This run uses the IHP SG13G2 PDK with a modified .lib file. The gates' delay, capacitance and power values were changed, so the results differ from those of the original IHP SG13G2. The other PDK files (.lef, .gds, wire RC) are unchanged.

$ cat src/rtl/mc_control_fsm_if.sv
// Control interface between the multicycle control unit and the datapath.
// The master side is the control FSM and the slave side is the datapath.
interface mc_control_fsm_if #(
    parameter int INS_W    = 32,
    parameter int ALU_CC_W = 4
);
    logic [INS_W-1:0]    IM;
    logic                mem_ready;
    logic                RegWrite;
    logic                MemtoReg;
    logic                ALUsrc;
    logic                MemWrite;
    logic                MemRead;
    logic [ALU_CC_W-1:0] ALU_CC;
    logic                PC_en;
    logic                illegal_inst;
    logic                mem_err;

    modport master (
        input  IM, mem_ready,
        output RegWrite, MemtoReg, ALUsrc, MemWrite, MemRead, ALU_CC,
               PC_en, illegal_inst, mem_err
    );

    modport slave (
        output IM, mem_ready,
        input  RegWrite, MemtoReg, ALUsrc, MemWrite, MemRead, ALU_CC,
               PC_en, illegal_inst, mem_err
    );
endinterface

$ cat src/rtl/mc_control_fsm.sv
// Multicycle control unit: FETCH -> DECODE -> EXEC -> {MEM} -> WB -> FETCH.
// Latches the fetched instruction and sequences the datapath controls.
// Optional MC_PERF_CNT_EN adds cycle_cnt / instret_cnt performance counters.
module mc_control_fsm #(
    parameter int INS_W    = 32,
    parameter int ALU_CC_W = 4,
    parameter int TIMEOUT  = 15,
    parameter int PERF_W   = 32
) (
    input  logic               clk,
    input  logic               reset,
    mc_control_fsm_if.master   bus
`ifdef MC_PERF_CNT_EN
    ,
    output logic [PERF_W-1:0]  cycle_cnt,
    output logic [PERF_W-1:0]  instret_cnt
`endif
);

    localparam int CNT_W = $clog2(TIMEOUT + 1);

    localparam logic [6:0] OP_R  = 7'b0110011;
    localparam logic [6:0] OP_I  = 7'b0010011;
    localparam logic [6:0] OP_LD = 7'b0000011;
    localparam logic [6:0] OP_SD = 7'b0100011;

    localparam logic [ALU_CC_W-1:0] CC_AND = ALU_CC_W'(4'b0000);
    localparam logic [ALU_CC_W-1:0] CC_OR  = ALU_CC_W'(4'b0001);
    localparam logic [ALU_CC_W-1:0] CC_ADD = ALU_CC_W'(4'b0010);
    localparam logic [ALU_CC_W-1:0] CC_SUB = ALU_CC_W'(4'b0110);

    typedef enum logic [2:0] {
        S_FETCH,
        S_DECODE,
        S_EXEC,
        S_MEM,
        S_WB,
        S_ABORT
    } state_t;

    state_t              state;
    state_t              next_state;
    logic [INS_W-1:0]    ir;
    logic [CNT_W-1:0]    wait_cnt;
    logic                illegal_q;
    logic                mem_err_q;

    logic [6:0]          opcode;
    logic [2:0]          funct3;
    logic [6:0]          funct7;
    logic                is_rtype;
    logic                is_itype;
    logic                is_ld;
    logic                is_sd;
    logic                legal;
    logic                alusrc_dec;
    logic [ALU_CC_W-1:0] alu_cc_dec;
    logic                mem_timeout;
    logic                sd_done;

    assign opcode = ir[6:0];
    assign funct3 = ir[14:12];
    assign funct7 = ir[31:25];

    assign legal       = is_rtype | is_itype | is_ld | is_sd;
    assign alusrc_dec  = is_itype | is_ld | is_sd;
    assign mem_timeout = (wait_cnt == CNT_W'(TIMEOUT - 1)) && !bus.mem_ready;
    assign sd_done     = (state == S_MEM) && is_sd && bus.mem_ready;

    // Decode the latched instruction into its class and ALU operation.
    always_comb begin
        is_rtype   = 1'b0;
        is_itype   = 1'b0;
        is_ld      = 1'b0;
        is_sd      = 1'b0;
        alu_cc_dec = CC_ADD;
        case (opcode)
            OP_R: begin
                case (funct3)
                    3'b000: begin
                        if (funct7 == 7'b0000000) begin
                            is_rtype   = 1'b1;
                            alu_cc_dec = CC_ADD;
                        end else if (funct7 == 7'b0100000) begin
                            is_rtype   = 1'b1;
                            alu_cc_dec = CC_SUB;
                        end
                    end
                    3'b111: begin
                        if (funct7 == 7'b0000000) begin
                            is_rtype   = 1'b1;
                            alu_cc_dec = CC_AND;
                        end
                    end
                    3'b110: begin
                        if (funct7 == 7'b0000000) begin
                            is_rtype   = 1'b1;
                            alu_cc_dec = CC_OR;
                        end
                    end
                    default: ;
                endcase
            end
            OP_I: begin
                case (funct3)
                    3'b000: begin
                        is_itype   = 1'b1;
                        alu_cc_dec = CC_ADD;
                    end
                    3'b111: begin
                        is_itype   = 1'b1;
                        alu_cc_dec = CC_AND;
                    end
                    3'b110: begin
                        is_itype   = 1'b1;
                        alu_cc_dec = CC_OR;
                    end
                    default: ;
                endcase
            end
            OP_LD: is_ld = (funct3 == 3'b011);
            OP_SD: is_sd = (funct3 == 3'b011);
            default: ;
        endcase
    end

    // State register; reset aborts any instruction in flight.
    always_ff @(posedge clk or posedge reset) begin
        if (reset) begin
            state <= S_FETCH;
        end else begin
            state <= next_state;
        end
    end

    // Instruction register, loaded only while leaving FETCH so IM never reaches outputs directly.
    always_ff @(posedge clk or posedge reset) begin
        if (reset) begin
            ir <= '0;
        end else if (state == S_FETCH) begin
            ir <= bus.IM;
        end
    end

    // Count MEM cycles; cleared whenever the FSM is elsewhere.
    always_ff @(posedge clk or posedge reset) begin
        if (reset) begin
            wait_cnt <= '0;
        end else if (state != S_MEM) begin
            wait_cnt <= '0;
        end else begin
            wait_cnt <= wait_cnt + CNT_W'(1);
        end
    end

    // Sticky error flags, cleared only by reset.
    always_ff @(posedge clk or posedge reset) begin
        if (reset) begin
            illegal_q <= 1'b0;
            mem_err_q <= 1'b0;
        end else begin
            if ((state == S_DECODE) && !legal) begin
                illegal_q <= 1'b1;
            end
            if ((state == S_MEM) && mem_timeout) begin
                mem_err_q <= 1'b1;
            end
        end
    end

    // Next-state sequencing, including the memory wait and timeout abort.
    always_comb begin
        next_state = S_FETCH;
        case (state)
            S_FETCH:  next_state = S_DECODE;
            S_DECODE: next_state = legal ? S_EXEC : S_FETCH;
            S_EXEC:   next_state = (is_ld || is_sd) ? S_MEM : S_WB;
            S_MEM: begin
                if (bus.mem_ready) begin
                    next_state = is_ld ? S_WB : S_FETCH;
                end else if (mem_timeout) begin
                    next_state = S_ABORT;
                end else begin
                    next_state = S_MEM;
                end
            end
            S_WB:     next_state = S_FETCH;
            S_ABORT:  next_state = S_FETCH;
            default:  next_state = S_FETCH;
        endcase
    end

    // Datapath controls from state and IR; a store retires in MEM on the ready cycle itself.
    always_comb begin
        bus.RegWrite = 1'b0;
        bus.MemtoReg = 1'b0;
        bus.ALUsrc   = 1'b0;
        bus.MemWrite = 1'b0;
        bus.MemRead  = 1'b0;
        bus.ALU_CC   = '0;
        bus.PC_en    = 1'b0;
        case (state)
            S_DECODE: begin
                bus.PC_en = !legal;
            end
            S_EXEC: begin
                bus.ALU_CC = alu_cc_dec;
                bus.ALUsrc = alusrc_dec;
            end
            S_MEM: begin
                bus.ALU_CC   = alu_cc_dec;
                bus.ALUsrc   = alusrc_dec;
                bus.MemRead  = is_ld;
                bus.MemWrite = is_sd;
                bus.PC_en    = is_sd && bus.mem_ready;
            end
            S_WB: begin
                bus.ALU_CC   = alu_cc_dec;
                bus.ALUsrc   = alusrc_dec;
                bus.RegWrite = 1'b1;
                bus.MemtoReg = is_ld;
                bus.MemRead  = is_ld;
                bus.PC_en    = 1'b1;
            end
            S_ABORT: begin
                bus.PC_en = 1'b1;
            end
            default: ;
        endcase
    end

    assign bus.illegal_inst = illegal_q;
    assign bus.mem_err      = mem_err_q;

`ifdef MC_PERF_CNT_EN
    // Free-running cycle counter and retired-instruction counter (illegal and aborted excluded).
    always_ff @(posedge clk or posedge reset) begin
        if (reset) begin
            cycle_cnt   <= '0;
            instret_cnt <= '0;
        end else begin
            cycle_cnt <= cycle_cnt + PERF_W'(1);
            if ((state == S_WB) || sd_done) begin
                instret_cnt <= instret_cnt + PERF_W'(1);
            end
        end
    end
`else
    // Store-retire indication only feeds the performance counters.
    always_comb begin
        if (sd_done) begin
        end
    end
`endif

endmodule

$ cat src/flat_wrapper.sv
// flat-port wrapper written by rule: the top's interface ports become plain ports
module mc_control_fsm_flat 
#(
    parameter int INS_W    = 32,
    parameter int ALU_CC_W = 4,
    parameter int TIMEOUT  = 15,
    parameter int PERF_W   = 32
)
  (clk, reset, bus_IM, bus_mem_ready, bus_RegWrite, bus_MemtoReg, bus_ALUsrc, bus_MemWrite, bus_MemRead, bus_ALU_CC, bus_PC_en, bus_illegal_inst, bus_mem_err);
  mc_control_fsm_if #(.INS_W(INS_W), .ALU_CC_W(ALU_CC_W)) bus_i ();
  input  logic clk;
  input  logic reset;
  input wire logic [$bits(bus_i.IM)-1:0] bus_IM;
  input wire logic [$bits(bus_i.mem_ready)-1:0] bus_mem_ready;
  output wire logic [$bits(bus_i.RegWrite)-1:0] bus_RegWrite;
  output wire logic [$bits(bus_i.MemtoReg)-1:0] bus_MemtoReg;
  output wire logic [$bits(bus_i.ALUsrc)-1:0] bus_ALUsrc;
  output wire logic [$bits(bus_i.MemWrite)-1:0] bus_MemWrite;
  output wire logic [$bits(bus_i.MemRead)-1:0] bus_MemRead;
  output wire logic [$bits(bus_i.ALU_CC)-1:0] bus_ALU_CC;
  output wire logic [$bits(bus_i.PC_en)-1:0] bus_PC_en;
  output wire logic [$bits(bus_i.illegal_inst)-1:0] bus_illegal_inst;
  output wire logic [$bits(bus_i.mem_err)-1:0] bus_mem_err;
  assign bus_i.IM = bus_IM;
  assign bus_i.mem_ready = bus_mem_ready;
  assign bus_RegWrite = bus_i.RegWrite;
  assign bus_MemtoReg = bus_i.MemtoReg;
  assign bus_ALUsrc = bus_i.ALUsrc;
  assign bus_MemWrite = bus_i.MemWrite;
  assign bus_MemRead = bus_i.MemRead;
  assign bus_ALU_CC = bus_i.ALU_CC;
  assign bus_PC_en = bus_i.PC_en;
  assign bus_illegal_inst = bus_i.illegal_inst;
  assign bus_mem_err = bus_i.mem_err;
  mc_control_fsm #(.INS_W(INS_W), .ALU_CC_W(ALU_CC_W), .TIMEOUT(TIMEOUT), .PERF_W(PERF_W)) u_core (.clk(clk), .reset(reset), .bus(bus_i));
endmodule
$ cat config.mk
export PLATFORM = ihp-sg13g2
export DESIGN_NAME = mc_control_fsm_flat
export DESIGN_NICKNAME = d
export VERILOG_FILES = /design/src/rtl/mc_control_fsm_if.sv /design/src/rtl/mc_control_fsm.sv /design/src/flat_wrapper.sv
export SDC_FILE = /design/constraint.sdc
export NUM_CORES = 1
export LEC_CHECK = 0
export ABC_AREA = 1
export BUFFER_PORTS_ARGS = -buffer_cell sg13g2_buf_2
export CAP_MARGIN = 25
export CORE_MARGIN = 22
export CORE_UTILIZATION = 51
export CTS_CLUSTER_DIAMETER = 120
export DETAILED_ROUTE_END_ITERATION = 16
export LIB_FILES = /design/modified/sg13g2_stdcell_typ_1p20V_25C.lib
export PLACE_DENSITY = 0.88
export SLEW_MARGIN = 30
export SYNTH_ARGS = -nofsm -noshare
export SYNTH_HDL_FRONTEND = slang
export SYNTH_SLANG_ARGS = --single-unit
$ cat constraint.sdc
create_clock -name clk -period 1.34 [get_ports clk]
set_input_delay 0.067 -clock clk [delete_from_list [all_inputs] [get_ports clk]]
set_output_delay 0.067 -clock clk [all_outputs]
set_load 0.02 [all_outputs]
$ cat ihp-sg13g2_excerpts/config.mk
# From ihp-sg13g2/config.mk (excerpt)
# A value set with ?= is a default, which the design's own settings replace.
export DONT_USE_CELLS += \
sg13g2_lgcp_1 \
sg13g2_sighold \
sg13g2_slgcp_1 \
sg13g2_dfrbp_2
export IO_PLACER_V ?= Metal2
export IO_PLACER_H ?= Metal3
export CORE_MARGIN ?= 17.5
export PLACE_DENSITY ?= 0.65
export MIN_ROUTING_LAYER    ?= Metal2
export MAX_ROUTING_LAYER    ?= Metal5
$ cat ihp-sg13g2_excerpts/tech.lef
# From ihp-sg13g2/lef/sg13g2_tech.lef (excerpt)
LAYER Metal1
  TYPE ROUTING ;
  DIRECTION HORIZONTAL ;
  PITCH 0.42 ;
  WIDTH 0.16 ;
END Metal1
LAYER Metal2
  TYPE ROUTING ;
  DIRECTION VERTICAL ;
  PITCH 0.48 ;
  WIDTH 0.20 ;
END Metal2
LAYER Metal3
  TYPE ROUTING ;
  DIRECTION HORIZONTAL ;
  PITCH 0.42 ;
  WIDTH 0.20 ;
END Metal3
LAYER Metal4
  TYPE ROUTING ;
  DIRECTION VERTICAL ;
  PITCH 0.48 ;
  WIDTH 0.20 ;
END Metal4
LAYER Metal5
  TYPE ROUTING ;
  DIRECTION HORIZONTAL ;
  PITCH 0.42 ;
  WIDTH 0.20 ;
END Metal5
# From ihp-sg13g2/lef/sg13g2_stdcell.lef (excerpt)
SITE CoreSite
  CLASS CORE ;
  SIZE 0.48 BY 3.78 ;
END CoreSite
$ cat ihp-sg13g2_excerpts/setRC.tcl
# From ihp-sg13g2/setRC.tcl (excerpt)
# Resistance in kohm and capacitance in pF, per um of wire. Final timing uses extracted values instead.
set_layer_rc -layer Metal2 -resistance 2.53519E-03 -capacitance 1.69121E-04
set_layer_rc -layer Metal3 -resistance 1.54329E-03 -capacitance 1.82832E-04
set_layer_rc -layer Metal4 -resistance 6.31424E-04 -capacitance 1.66454E-04
set_layer_rc -layer Metal5 -resistance 6.84051E-04 -capacitance 8.57431E-05
set_wire_rc -signal -resistance 2.07259E-03 -capacitance 1.73072E-04
set_wire_rc -clock -resistance 2.48603E-03 -capacitance 1.44812E-04
$ cat ihp-sg13g2_excerpts/modified/cells.lib
/* modified .lib (not the original values) */
/* An excerpt, not the whole library; the values are the modified ones that the flow read. It holds,
   for a selection of cell families, the type with the most instances after synthesis of run 1. Some
   cells of the worst setup path after layout of run 1 are included. Some of that path's arcs have
   their delay table, with only the index points near the path's slews and loads. The other tables
   are samples, cut to their first index points. Everything else is left out. */
/* /design/modified/sg13g2_stdcell_typ_1p20V_25C.lib (modified) */
library (sg13g2_stdcell_typ_1p20V_25C) {
  delay_model : table_lookup;
  capacitive_load_unit (1,pf);
  leakage_power_unit : "1pW";
  time_unit : "1ns";
  voltage_unit : "1V";
  nom_voltage : 1.2;
  power_lut_template (POWER_7x7ds1) {
    variable_1 : input_transition_time;
    variable_2 : total_output_net_capacitance;
  }
  lu_table_template (TIMING_DELAY_7x7ds1) {
    variable_1 : input_net_transition;
    variable_2 : total_output_net_capacitance;
  }
  power_lut_template (passive_POWER_7x1ds1) {
    variable_1 : input_transition_time;
  }
  cell (sg13g2_a21oi_1) {
    area : 9.072;
    cell_leakage_power : 65.2519;
    pin (Y) {
      direction : "output";
      function : "!((A1*A2)+B1)";
    }
    pin (A1) {
      direction : "input";
      capacitance : 0.00334545;
    }
    pin (A2) {
      direction : "input";
      capacitance : 0.00338493;
    }
    pin (B1) {
      direction : "input";
      capacitance : 0.0031949;
    }
  }
  cell (sg13g2_a21oi_2) {
    area : 14.5152;
    pin (Y) {
      direction : "output";
      function : "!((A1*A2)+B1)";
      timing () {
        related_pin : "A1";
        timing_sense : negative_unate;
        timing_type : combinational;
        cell_fall (TIMING_DELAY_7x7ds1) {
          index_1 ("0.0186, 0.0966");
          index_2 ("0.001, 0.0468, 0.078");
          values ( \
            "0.0386211, 0.142983, 0.211673", \
            "0.0681846, 0.187956, 0.257139" \
          );
        }
      }
    }
    pin (A1) {
      direction : "input";
      capacitance : 0.00645247;
    }
    pin (A2) {
      direction : "input";
      capacitance : 0.00674911;
    }
    pin (B1) {
      direction : "input";
      capacitance : 0.00626052;
    }
  }
  cell (sg13g2_buf_1) {
    area : 7.2576;
    cell_leakage_power : 80.5314;
    pin (X) {
      direction : "output";
      function : "A";
    }
    pin (A) {
      direction : "input";
      capacitance : 0.00244446;
    }
  }
  cell (sg13g2_buf_2) {
    area : 9.072;
    pin (X) {
      direction : "output";
      function : "A";
      timing () {
        related_pin : "A";
        timing_sense : positive_unate;
        timing_type : combinational;
        cell_rise (TIMING_DELAY_7x7ds1) {
          index_1 ("0.0186, 0.0966");
          index_2 ("0.001, 0.0468");
          values ( \
            "0.0639179, 0.14387", \
            "0.1066, 0.187784" \
          );
        }
      }
    }
    pin (A) {
      direction : "input";
      capacitance : 0.0028288;
    }
  }
  cell (sg13g2_dfrbpq_1) {
    area : 48.9888;
    cell_leakage_power : 301.204;
    pin (Q) {
      direction : "output";
      function : "IQ";
    }
    pin (CLK) {
      direction : "input";
      capacitance : 0.00246502;
      internal_power () {
        rise_power (passive_POWER_7x1ds1) {
          index_1 ("0.0186, 0.0966");
          values ( \
            "0.0124829, 0.0120464" \
          );
        }
      }
    }
    pin (D) {
      direction : "input";
      capacitance : 0.00126346;
    }
    pin (RESET_B) {
      direction : "input";
      capacitance : 0.00452713;
    }
    ff (IQ,IQN) {
      clear : "RESET_B'";
      clocked_on : "CLK";
      next_state : "D";
    }
  }
  cell (sg13g2_dfrbpq_2) {
    area : 50.8032;
    pin (Q) {
      direction : "output";
      function : "IQ";
      timing () {
        related_pin : "CLK";
        timing_sense : non_unate;
        timing_type : rising_edge;
        cell_fall (TIMING_DELAY_7x7ds1) {
          index_1 ("0.0186, 0.0966");
          index_2 ("0.001, 0.0468");
          values ( \
            "0.183476, 0.252086", \
            "0.22481, 0.293341" \
          );
        }
      }
    }
    pin (CLK) {
      direction : "input";
      capacitance : 0.00247336;
    }
    pin (D) {
      direction : "input";
      capacitance : 0.00126672;
    }
    pin (RESET_B) {
      direction : "input";
      capacitance : 0.00456634;
    }
    ff (IQ,IQN) {
      clear : "RESET_B'";
      clocked_on : "CLK";
      next_state : "D";
    }
  }
  cell (sg13g2_inv_2) {
    area : 7.2576;
    cell_leakage_power : 120.918;
    pin (Y) {
      direction : "output";
      function : "!(A)";
    }
    pin (A) {
      direction : "input";
      capacitance : 0.00641261;
    }
  }
  cell (sg13g2_inv_4) {
    area : 10.8864;
    pin (Y) {
      direction : "output";
      function : "!(A)";
      timing () {
        related_pin : "A";
        timing_sense : negative_unate;
        timing_type : combinational;
        cell_fall (TIMING_DELAY_7x7ds1) {
          index_1 ("0.174, 0.3294");
          index_2 ("0.001, 0.0936, 0.156");
          values ( \
            "0.073079, 0.277477, 0.359352", \
            "0.0912343, 0.370493, 0.475939" \
          );
        }
      }
    }
    pin (A) {
      direction : "input";
      capacitance : 0.0126798;
    }
  }
  cell (sg13g2_mux2_1) {
    area : 18.144;
    cell_leakage_power : 133.023;
    pin (X) {
      direction : "output";
      function : "(!S*A0)+(S*A1)";
      timing () {
        related_pin : "A0";
        timing_sense : positive_unate;
        timing_type : combinational;
        cell_rise (TIMING_DELAY_7x7ds1) {
          index_1 ("0.0186, 0.0966, 0.174");
          index_2 ("0.001, 0.0234");
          values ( \
            "0.087094, 0.164946", \
            "0.126244, 0.204463", \
            "0.152886, 0.232089" \
          );
        }
      }
      internal_power () {
        related_pin : "S";
        rise_power (POWER_7x7ds1) {
          index_1 ("0.0186, 0.0966");
          index_2 ("0.001, 0.0234, 0.039");
          values ( \
            "0.0126167, 0.0131457, 0.013184", \
            "0.0124897, 0.012992, 0.0130731" \
          );
        }
      }
    }
    pin (A0) {
      direction : "input";
      capacitance : 0.00275274;
    }
    pin (A1) {
      direction : "input";
      capacitance : 0.00285576;
    }
    pin (S) {
      direction : "input";
      capacitance : 0.00499981;
    }
  }
  cell (sg13g2_nand2_1) {
    area : 7.2576;
    cell_leakage_power : 74.746;
    pin (Y) {
      direction : "output";
      function : "!(A*B)";
      timing () {
        related_pin : "A";
        timing_sense : negative_unate;
        timing_type : combinational;
        cell_rise (TIMING_DELAY_7x7ds1) {
          index_1 ("0.0186, 0.0966");
          index_2 ("0.001, 0.0234");
          values ( \
            "0.0249898, 0.0955463", \
            "0.0480762, 0.142464" \
          );
        }
      }
      internal_power () {
        related_pin : "B";
        rise_power (POWER_7x7ds1) {
          index_1 ("0.0186, 0.0966");
          index_2 ("0.001, 0.0234, 0.039");
          values ( \
            "0.00230178, 0.00247588, 0.00244675", \
            "0.00212177, 0.00231524, 0.00232138" \
          );
        }
      }
    }
    pin (A) {
      direction : "input";
      capacitance : 0.00343426;
    }
    pin (B) {
      direction : "input";
      capacitance : 0.00354396;
    }
  }
  cell (sg13g2_nor2_1) {
    area : 7.2576;
    cell_leakage_power : 55.5587;
    pin (Y) {
      direction : "output";
      function : "!(A+B)";
    }
    pin (A) {
      direction : "input";
      capacitance : 0.00337515;
    }
    pin (B) {
      direction : "input";
      capacitance : 0.00324016;
    }
  }
  cell (sg13g2_nor2_2) {
    area : 10.8864;
    pin (Y) {
      direction : "output";
      function : "!(A+B)";
      timing () {
        related_pin : "B";
        timing_sense : negative_unate;
        timing_type : combinational;
        cell_rise (TIMING_DELAY_7x7ds1) {
          index_1 ("0.0186, 0.0966, 0.174");
          index_2 ("0.001, 0.0234");
          values ( \
            "0.03572, 0.114215", \
            "0.0593226, 0.153228", \
            "0.0714679, 0.185855" \
          );
        }
      }
    }
    pin (A) {
      direction : "input";
      capacitance : 0.00644169;
    }
    pin (B) {
      direction : "input";
      capacitance : 0.0062208;
    }
  }
  cell (sg13g2_o21ai_1) {
    area : 9.072;
    cell_leakage_power : 126.64;
    pin (Y) {
      direction : "output";
      function : "!((A1+A2)*B1)";
      timing () {
        related_pin : "A1";
        timing_sense : negative_unate;
        timing_type : combinational;
        cell_rise (TIMING_DELAY_7x7ds1) {
          index_1 ("0.0186, 0.0966");
          index_2 ("0.001, 0.0234");
          values ( \
            "0.110288, 0.368985", \
            "0.157325, 0.422453" \
          );
        }
      }
    }
    pin (A1) {
      direction : "input";
      capacitance : 0.00441673;
    }
    pin (A2) {
      direction : "input";
      capacitance : 0.00437619;
    }
    pin (B1) {
      direction : "input";
      capacitance : 0.00420462;
    }
  }
  cell (sg13g2_or2_1) {
    area : 9.072;
    cell_leakage_power : 56.2985;
    pin (X) {
      direction : "output";
      function : "(A+B)";
      timing () {
        related_pin : "A";
        timing_sense : positive_unate;
        timing_type : combinational;
        cell_rise (TIMING_DELAY_7x7ds1) {
          index_1 ("0.0186, 0.0966");
          index_2 ("0.001, 0.0234, 0.039");
          values ( \
            "0.069331, 0.150479, 0.203902", \
            "0.115042, 0.196834, 0.250322" \
          );
        }
      }
    }
    pin (A) {
      direction : "input";
      capacitance : 0.00232062;
    }
    pin (B) {
      direction : "input";
      capacitance : 0.00215929;
    }
  }
  cell (sg13g2_tielo) {
    area : 7.2576;
    cell_leakage_power : 50.3278;
    pin (L_LO) {
      direction : "output";
      function : "0";
    }
  }
  cell (sg13g2_xnor2_1) {
    area : 14.5152;
    cell_leakage_power : 183.081;
    pin (Y) {
      direction : "output";
      function : "!(A^B)";
      timing () {
        related_pin : "A";
        timing_sense : non_unate;
        timing_type : combinational;
        cell_rise (TIMING_DELAY_7x7ds1) {
          index_1 ("0.0186, 0.0966");
          index_2 ("0.001, 0.0234, 0.039");
          values ( \
            "0.109336, 0.374694, 0.555457", \
            "0.164695, 0.439352, 0.620847" \
          );
        }
      }
    }
    pin (A) {
      direction : "input";
      capacitance : 0.00646506;
    }
    pin (B) {
      direction : "input";
      capacitance : 0.00585156;
    }
  }
}
# results with the modified .lib
The excerpt's cells in the synthesized netlist of run 1
{"cell_type": "dfrbpq_1", "count": 26, "area_um2": 1273.7}
{"cell_type": "nand2_1", "count": 17, "area_um2": 123.4}
{"cell_type": "nor2_1", "count": 17, "area_um2": 123.4}
{"cell_type": "mux2_1", "count": 14, "area_um2": 254.0}
{"cell_type": "a21oi_1", "count": 11, "area_um2": 99.8}
{"cell_type": "inv_2", "count": 7, "area_um2": 50.8}
{"cell_type": "nor2_2", "count": 5, "area_um2": 54.4}
{"cell_type": "buf_1", "count": 2, "area_um2": 14.5}
{"cell_type": "xnor2_1", "count": 1, "area_um2": 14.5}
{"cell_type": "inv_4", "count": 1, "area_um2": 10.9}
{"cell_type": "buf_2", "count": 1, "area_um2": 9.1}
{"cell_type": "o21ai_1", "count": 1, "area_um2": 9.1}
{"cell_type": "or2_1", "count": 1, "area_um2": 9.1}
{"cell_type": "tielo", "count": 1, "area_um2": 7.3}
{"cell_type": "types not in the excerpt (8)", "count": 33, "area_um2": 288.5}
{"cell_type": "total", "count": 138, "area_um2": 2342.4}

Cell delays on the worst setup path of the routed design of run 1
With extracted wires. A load is pins plus wire; the timer also models wire resistance, so a delay can differ from the table's value at that load.
{"block": "layout_path_start", "kind": "reg-to-output", "launch_clock_arrival_ns": 0.2341}
{"cell_type": "dfrbpq_2", "pins": "CLK->Q", "edges": "rise->fall", "wire_delay_in_ns": 0.0000, "input_slew_ns": 0.0753, "fanout": 2, "load_cap_pF": 0.0120, "cell_delay_ns": 0.2299}
{"cell_type": "nor2_2", "pins": "A->Y", "edges": "fall->rise", "wire_delay_in_ns": 0.0001, "input_slew_ns": 0.0349, "fanout": 1, "load_cap_pF": 0.0052, "cell_delay_ns": 0.0658}
{"cell_type": "nor2b_2", "pins": "B_N->Y", "edges": "rise->rise", "wire_delay_in_ns": 0.0000, "input_slew_ns": 0.0485, "fanout": 3, "load_cap_pF": 0.0232, "cell_delay_ns": 0.1824}
{"cell_type": "inv_2", "pins": "A->Y", "edges": "rise->fall", "wire_delay_in_ns": 0.0003, "input_slew_ns": 0.1322, "fanout": 1, "load_cap_pF": 0.0071, "cell_delay_ns": 0.0929}
{"cell_type": "nor2_2", "pins": "A->Y", "edges": "fall->rise", "wire_delay_in_ns": 0.0000, "input_slew_ns": 0.0632, "fanout": 4, "load_cap_pF": 0.0341, "cell_delay_ns": 0.1782}
{"cell_type": "inv_4", "pins": "A->Y", "edges": "rise->fall", "wire_delay_in_ns": 0.0007, "input_slew_ns": 0.1815, "fanout": 3, "load_cap_pF": 0.0165, "cell_delay_ns": 0.1088}
{"cell_type": "nor2_2", "pins": "B->Y", "edges": "fall->rise", "wire_delay_in_ns": 0.0002, "input_slew_ns": 0.0773, "fanout": 1, "load_cap_pF": 0.0077, "cell_delay_ns": 0.0804}
{"cell_type": "a21oi_2", "pins": "A1->Y", "edges": "rise->fall", "wire_delay_in_ns": 0.0001, "input_slew_ns": 0.0663, "fanout": 1, "load_cap_pF": 0.0052, "cell_delay_ns": 0.0672}
{"cell_type": "nand2_1", "pins": "A->Y", "edges": "fall->rise", "wire_delay_in_ns": 0.0000, "input_slew_ns": 0.0468, "fanout": 1, "load_cap_pF": 0.0041, "cell_delay_ns": 0.0444}
{"cell_type": "buf_2", "pins": "A->X", "edges": "rise->rise", "wire_delay_in_ns": 0.0000, "input_slew_ns": 0.0545, "fanout": 1, "load_cap_pF": 0.0241, "cell_delay_ns": 0.1239}
{"block": "layout_capture", "arrival_time_ns": 1.4100, "required_time_ns": 1.2730, "path_slack_ns": -0.1370}

# results with the modified .lib
==> impl_metrics.yaml, run 1 <==
final_layout:
  antenna_cells_inserted: 0
  layout_commonest_cell: "buf_2"
  synthToLayoutAreaGrowth_pct: 25.6
  layout.cells.most_common_list: "buf_2, buf_1, dfrbpq_1, mux2_1, nand2_1"
  post-route-util_pct: 67.7
  layout.nets: 232
  layout_cell_share_with_drive_strength_beyond_1_pct: 37.6
worst_setup_path:
  worst-r2r-setup-slack_ps: 70
  regToRegStartpoint: "u_core.ir[2]"
  timing.critical_path.arrival_ps: 1410
  regToRegEndpoint: "u_core.state[2]"
  startpoint_type: "flip-flop"
  worstPathMaxFanout: 4
  first_element_of_the_critical_path: "u_core.ir[2]"
  setup.worst_path.end_class: "output port"
  cp_data_required_time_ps: 1270
  worst_setup_path_endpoint: "bus_PC_en"
  r2r.worst_path.cells: 7
  timing_worst_setup_path_type: "reg2out"
sta:
  period_minus_slack_ps: 1480
  slew-limit-headroom_pct: 90.5
  maximum_clock_frequency_mhz: 677
  setup_ws_ps: -137
  tightest_slew_ps: 239
  layout_worst_path_cycle_share_pct: 110
  drv_fanout: 0
  skew_ps: 8.73
  hold_viol: 0
  final-max-slew-violation-count: 0
  finalSetupViolCount: 7
  unrepaired_setup_endpoints_after_global_routing: "yes"
min_path:
  hp-class: "in2reg"
  timing.hold.worst_path_depth: 3
yosys:
  synth_sequential_area_ratio_pct: 54.4
  synth_warnings: 1
  syn_area_per_cell_um2: 17.0
  cell_types_occupying_the_most_area_after_synthesis: "dfrbpq_1, mux2_1, nand2_1"
  yosysUniqueCellTypes: 22
  netlist.top_cell.by_area: "dfrbpq_1"
  synthesis.instances: 138
  netlist.area_leader.share_pct: 54.4
  synth_area_mm2: 0.00234
  ys_ff_latch: 26
  syn_nets: 173
flow_run:
  max_cap_viol_count: 0
clocking:
  tritoncts_clock_tree: "built"
  clk_latency_ps: 240
  tritoncts_num_sinks: 26
  ctsRootBufferMaster: "buf_2"
  h-tree-depth: 2
  ctsLongestPathBuffers: 2
  path_clk_slew_ps: 80
  cts-buffers-inserted: 5
routing:
  post_drt_via_cell_ratio: 5.60
  postRouteAntennaNets: 0
  drt_pass1_iterations: 4
  dr_total_vias: 1104
  wire_per_inst_um: 23.4
  drt_iter0_drc: 43
  post-route-drc-count: 0
  detail_route.wirelength_mm: 4.61
die:
  start_util_pct: 53.9
  num_rows: 17
  chipWidth_um: 112
  io-pin-count: 47
  inserted_tap_cell_count: 0
  die_height_um: 112
  placeableCoreArea_mm2: 0.00435
  design.die.area_mm2: 0.0125
pwr:
  power_per_cell_area_mw_per_mm2: 681
  static-leakage-power_nw: 83.6
  vdd_ir_drop_max_mv: 11.0
  total_power_consumption_w: 0.00200
status:
  run_status: "finished, violations left"
  violations_in_the_final_reports: "setup timing"
global_routing:
  via_count_of_the_first_global_routing_pass: 1086
  overall_overflow_remaining_after_global_route: 0
  grt_pass1_wl_mm: 7.14
  global_route_usage_over_all_layers_pct: 5.35
  grt_start_max_net_pins: 9
  antenna_found_initial: 0
place:
  gp_weighted_congestion: 0.517
  hpwlAfterDp_mm: 3.52
  numPortBuffers: 30
[critical path, cell delays in order (launching register included)]
cell and delay (ps):
dfrbpq_2 230, nor2_2 70, nor2b_2 180, inv_2 90, nor2_2 180, inv_4 110
nor2_2 80, a21oi_2 70, nand2_1 40, buf_2 120
[cell usage after synthesis (all sizes together)]
cell	instances
a21oi	11
buf	3
dfrbpq	26
inv	15
mux2	14
nand2	17
nand2b	5
nand3	8
nand3b	1
nor2	22
nor2b	2
nor3	10
o21ai	1
or2	1
tielo	1
xnor2	1
[registers in the layout, summed over array words and instances, names as in the netlist]
signal and cells:
u_core.ir 17, u_core.wait_cnt 4, u_core.state 3, u_core.bus.illegal_inst 1, u_core.bus.mem_err 1
[power by group]
group	switching, W	internal [W]
registers	0.0000657	0.00136
clock network	0.000146	0.0000955
logic	0.000144	0.000192
[how the worst min path moves through the flow]
stage,from,end,slack [ps]
2_1_floorplan,bus_IM[12],u_core.ir[12],190
3_3_place_gp,bus_IM[5],u_core.ir[5],270
3_5_place_dp,bus_IM[12],u_core.ir[12],280
4_1_cts,bus_IM[5],u_core.ir[5],20
5_1_grt,bus_IM[5],u_core.ir[5],0.9
6_report,bus_IM[5],u_core.ir[5],30
[what timing repair did]
item                       CTS  global route
hold endpoints to repair     0             0
gates resized for setup     12            14
hold buffers                 0             0
setup buffers                7             9
pin swaps                    3             9
setup endpoints to repair    8             9
[per-stage QoR]
| stage | instance area, µm² | setup WS (ps) | setup TNS [ps] | std cells | hold WS, ps |
|---|---|---|---|---|---|
| finish | 2940 | -137 | -675 | 197 | 31.6 |
| global route | 2940 | -264 | -1420 | 197 | 0.949 |
| CTS | 2810 | -113 | -438 | 188 | 21.1 |
| detailed placement | 2660 | 89.8 | 0 | 174 | 279 |
| global placement | 2660 | 90.1 | 0 | 174 | 267 |
| floorplan | 2340 | 114 | 0 | 138 | 195 |
[routing by layer]
| layer | vias up | share of wire, % | GRT usage [%] | routed length [µm] |
|---|---|---|---|---|
| Metal3 | 15 | 38 | 7.15 | 1760 |
| Metal5 | - | 0 | 0 | 0 |
| Metal1 | 589 | - | - | - |
| Metal2 | 500 | 60 | 15.3 | 2770 |
| Metal4 | 0 | 1.9 | 0 | 86 |
[cell families after synthesis]
logic type      count (synthesis)  share of synthesized area (%)
compound gates                 12                           4.65
xor+xnor                        1                          0.620
buf+inv                        18                           5.27
other cells                     1                          0.310
simple gates                   66                           23.9
flops                          26                           54.4
mux                            14                           10.8
[final cells by class]
class,count,area [µm²]
fill,216,1410
sequential,26,1280
multi-input combinational,93,1010
timing repair buffer,55,472
inverter,15,112
clock buffer,7,59.9
tie,1,7.26
No activity file was read; power rests on OpenSTA's default activity.
==> run 2: changes to the inputs <==
Settings changed: CAP_MARGIN 25 to 10, CORE_UTILIZATION 51 to 46, GPL_TIMING_DRIVEN set to 0, PLACE_DENSITY 0.88 to 0.84.
Clock period 1.34 ns to 1.2 ns, I/O delays scaled along.
# results with the modified .lib
==> run 2 against run 1 <==
  * The flow still finishes with violations (setup timing)
  * Die area increased by 6.5%
  * First-iteration DRC count decreased by 26%
  * Critical path depth unchanged
  * Power increased by 16%
  * Critical path type unchanged
  * Critical endpoint unchanged
==> impl_metrics.yaml, run 2 (synthesis results as in run 1) <==
routing:
  drt_iter0_drc: 32
  detail_route.wirelength_mm: 4.35
  wire_per_inst_um: 22.7
  dr_total_vias: 1034
  drt_pass1_iterations: 4
  postRouteAntennaNets: 0
  post_drt_via_cell_ratio: 5.39
  post-route-drc-count: 0
worst_setup_path:
  regToRegEndpoint: "u_core.state[1]"
  cp_data_required_time_ps: 1140
  r2r.worst_path.cells: 9
  timing_worst_setup_path_type: "reg2out"
  regToRegStartpoint: "u_core.ir[2]"
  startpoint_type: "flip-flop"
  timing.critical_path.arrival_ps: 1360
  cp_slowest_cell: "dfrbpq_2"
  crit_top_cell: "nor2_2"
  worst-r2r-setup-slack_ps: 0
  highest_cell_delay_on_the_worst_timing_path_ps: 220
  worstPathMaxFanout: 4
  setup.worst_path.end_class: "output port"
  cp_cell_sequence: "nor2_2, nor2b_2, inv_2, nor2_2, inv_4, nor2_2, a21oi_2, nand2_1, buf_2"
clocking:
  clk_latency_ps: 220
  tritoncts_clock_tree: "built"
  tritoncts_num_sinks: 26
  path_clk_slew_ps: 50
  post_cts_hold_buffer_count: 0
  h-tree-depth: 2
  ctsLongestPathBuffers: 2
  cts-buffers-inserted: 5
  ctsRootBufferMaster: "buf_4"
pwr:
  static-leakage-power_nw: 112
  seqPwrFrac_pct: 68.6
  power_frac_comb_pct: 16.2
  clock_power_share_pct: 15.3
  power.share.switching_pct: 17.4
  intPower_w: 0.00193
  power_per_cell_area_mw_per_mm2: 798
  netSwitchingPower_w: 0.000406
  vdd_ir_drop_max_mv: 9.98
sta:
  unrepaired_setup_endpoints_after_global_routing: "yes"
  hold_viol: 0
  period_minus_slack_ps: 1420
  tightest_slew_ps: 249
  final-max-slew-violation-count: 0
  setup_ws_ps: -218
  drv_fanout: 0
  skew_ps: 1.65
  maximum_clock_frequency_mhz: 705
  slew-limit-headroom_pct: 90.1
  finalSetupViolCount: 8
  holdWs_ps: 37.4
  layout_worst_path_cycle_share_pct: 118
  totalNegativeSetupSlack_ps: -1190
min_path:
  hp-class: "in2reg"
  timing.hold.worst.start: "bus_IM[5]"
  timing.hold.worst_path_depth: 3
  worstHoldEndpoint: "u_core.ir[5]"
global_routing:
  grt_pass1_wl_mm: 6.86
  grt_start_max_net_pins: 9
  overall_overflow_remaining_after_global_route: 0
  via_count_of_the_first_global_routing_pass: 1137
  global_route_usage_over_all_layers_pct: 4.66
  antenna_found_initial: 0
place:
  hpwlAfterDp_mm: 3.38
  detailed_place.area_mm2: 0.00266
  numPlacedInstances: 174
  numPortBuffers: 30
  gp_weighted_congestion: 0.520
final_layout:
  synthToLayoutAreaGrowth_pct: 24.9
  largest_register_ff_count: 17
  layout_commonest_cell: "buf_2"
  antenna_cells_inserted: 0
  biggestRegsByFlops: "u_core.ir (17), u_core.wait_cnt (4), u_core.state (3)"
  max_flop_register: "u_core.ir"
  post-route-util_pct: 60.5
  layout_cell_share_with_drive_strength_beyond_1_pct: 39.1
  finalInstanceArea_mm2: 0.00292
  finish.cell_count_without_fillers: 192
  num-fill-cells: 246
  layout.cells.most_common_list: "buf_2, dfrbpq_1, buf_1, mux2_1, nand2_1"
  layout.nets: 227
die:
  start_util_pct: 48.5
  die_height_um: 115
  chipWidth_um: 115
  placeableCoreArea_mm2: 0.00483
  design.die.area_mm2: 0.0133
  inserted_tap_cell_count: 0
  num_rows: 18
  io-pin-count: 47
flow_run:
  max_cap_viol_count: 0
status:
  violations_in_the_final_reports: "setup timing"
  run_status: "finished, violations left"
-- run 2: cell count changes in the layout (fill, tap and decap cells not counted) --
cell	change
buf_2	-2
dfrbpq_2	-1
buf_4	+7
buf_8	-1
a21oi_2	-2
buf_1	-9
a21oi_1	+2
dfrbpq_1	+1
-- run 2: timing repair --
action,4_1_cts,5_1_grt
setup endpoints to repair,22,25
setup buffers,8,3
gates resized for setup,16,10
pin swaps,4,6
-- run 2: metrics by stage --
step | worst slack [ps] | power [W]
2_1_floorplan | 59.9 | 0.00185
3_3_place_gp | -222 | 0.00192
3_5_place_dp | -57.0 | 0.00194
4_1_cts | -218 | 0.00232
5_1_grt | -351 | 0.00242
6_report | -218 | 0.00233
-- run 2: power by group through the flow --
stage / combinational [W] / sequential, W / clock, W
2_1_floorplan: 0.000266 / 0.00159 / 0
5_1_grt: 0.000408 / 0.00161 / 0.000401
6_report: 0.000377 / 0.00160 / 0.000356
3_5_place_dp: 0.000335 / 0.00161 / 0
3_3_place_gp: 0.000320 / 0.00160 / 0
4_1_cts: 0.000355 / 0.00160 / 0.000367
-- run 2: how the worst max path moves through the flow --
| stage | from | endpoint | depth (start not counted) |
|---|---|---|---|
| finish | u_core.ir[2] | bus_PC_en | 9 |
| global route | u_core.ir[2] | bus_PC_en | 9 |
| CTS | u_core.ir[2] | bus_PC_en | 9 |
| detailed placement | u_core.state[2] | u_core.ir[1] | 5 |
| global placement | reset | u_core.ir[13] | 2 |
| floorplan | u_core.state[2] | bus_ALU_CC[0] | 7 |
-- run 2: cell type report --
type	instances	area, µm²	area share, %
Tie cell	1	7.26	0.248
Sequential cell	26	1280	43.9
Inverter	15	112	3.85
Buffer	3	25.4	0.868
Multi-Input combinational cell	93	996	34.1
Clock buffer	7	87.1	2.98
Timing Repair Buffer	47	414	14.1
-- run 2: per-layer routing --
layer / vias to the layer above / GRT usage (%) / wire (µm)
Metal2: 439 / 11.7 / 2370
Metal5: - / 0 / 0
Metal3: 18 / 7.50 / 1930
Metal4: 0 / 0 / 50
Metal1: 577 / - / -
-- run 2: critical path: cells and delay by family (launching register included) --
kind                   cells  cell delay, ps
AOI/OAI and AO/OA          1              70
buffers and inverters      3             310
DFF                        1             220
and+or+nand+nor            5             540
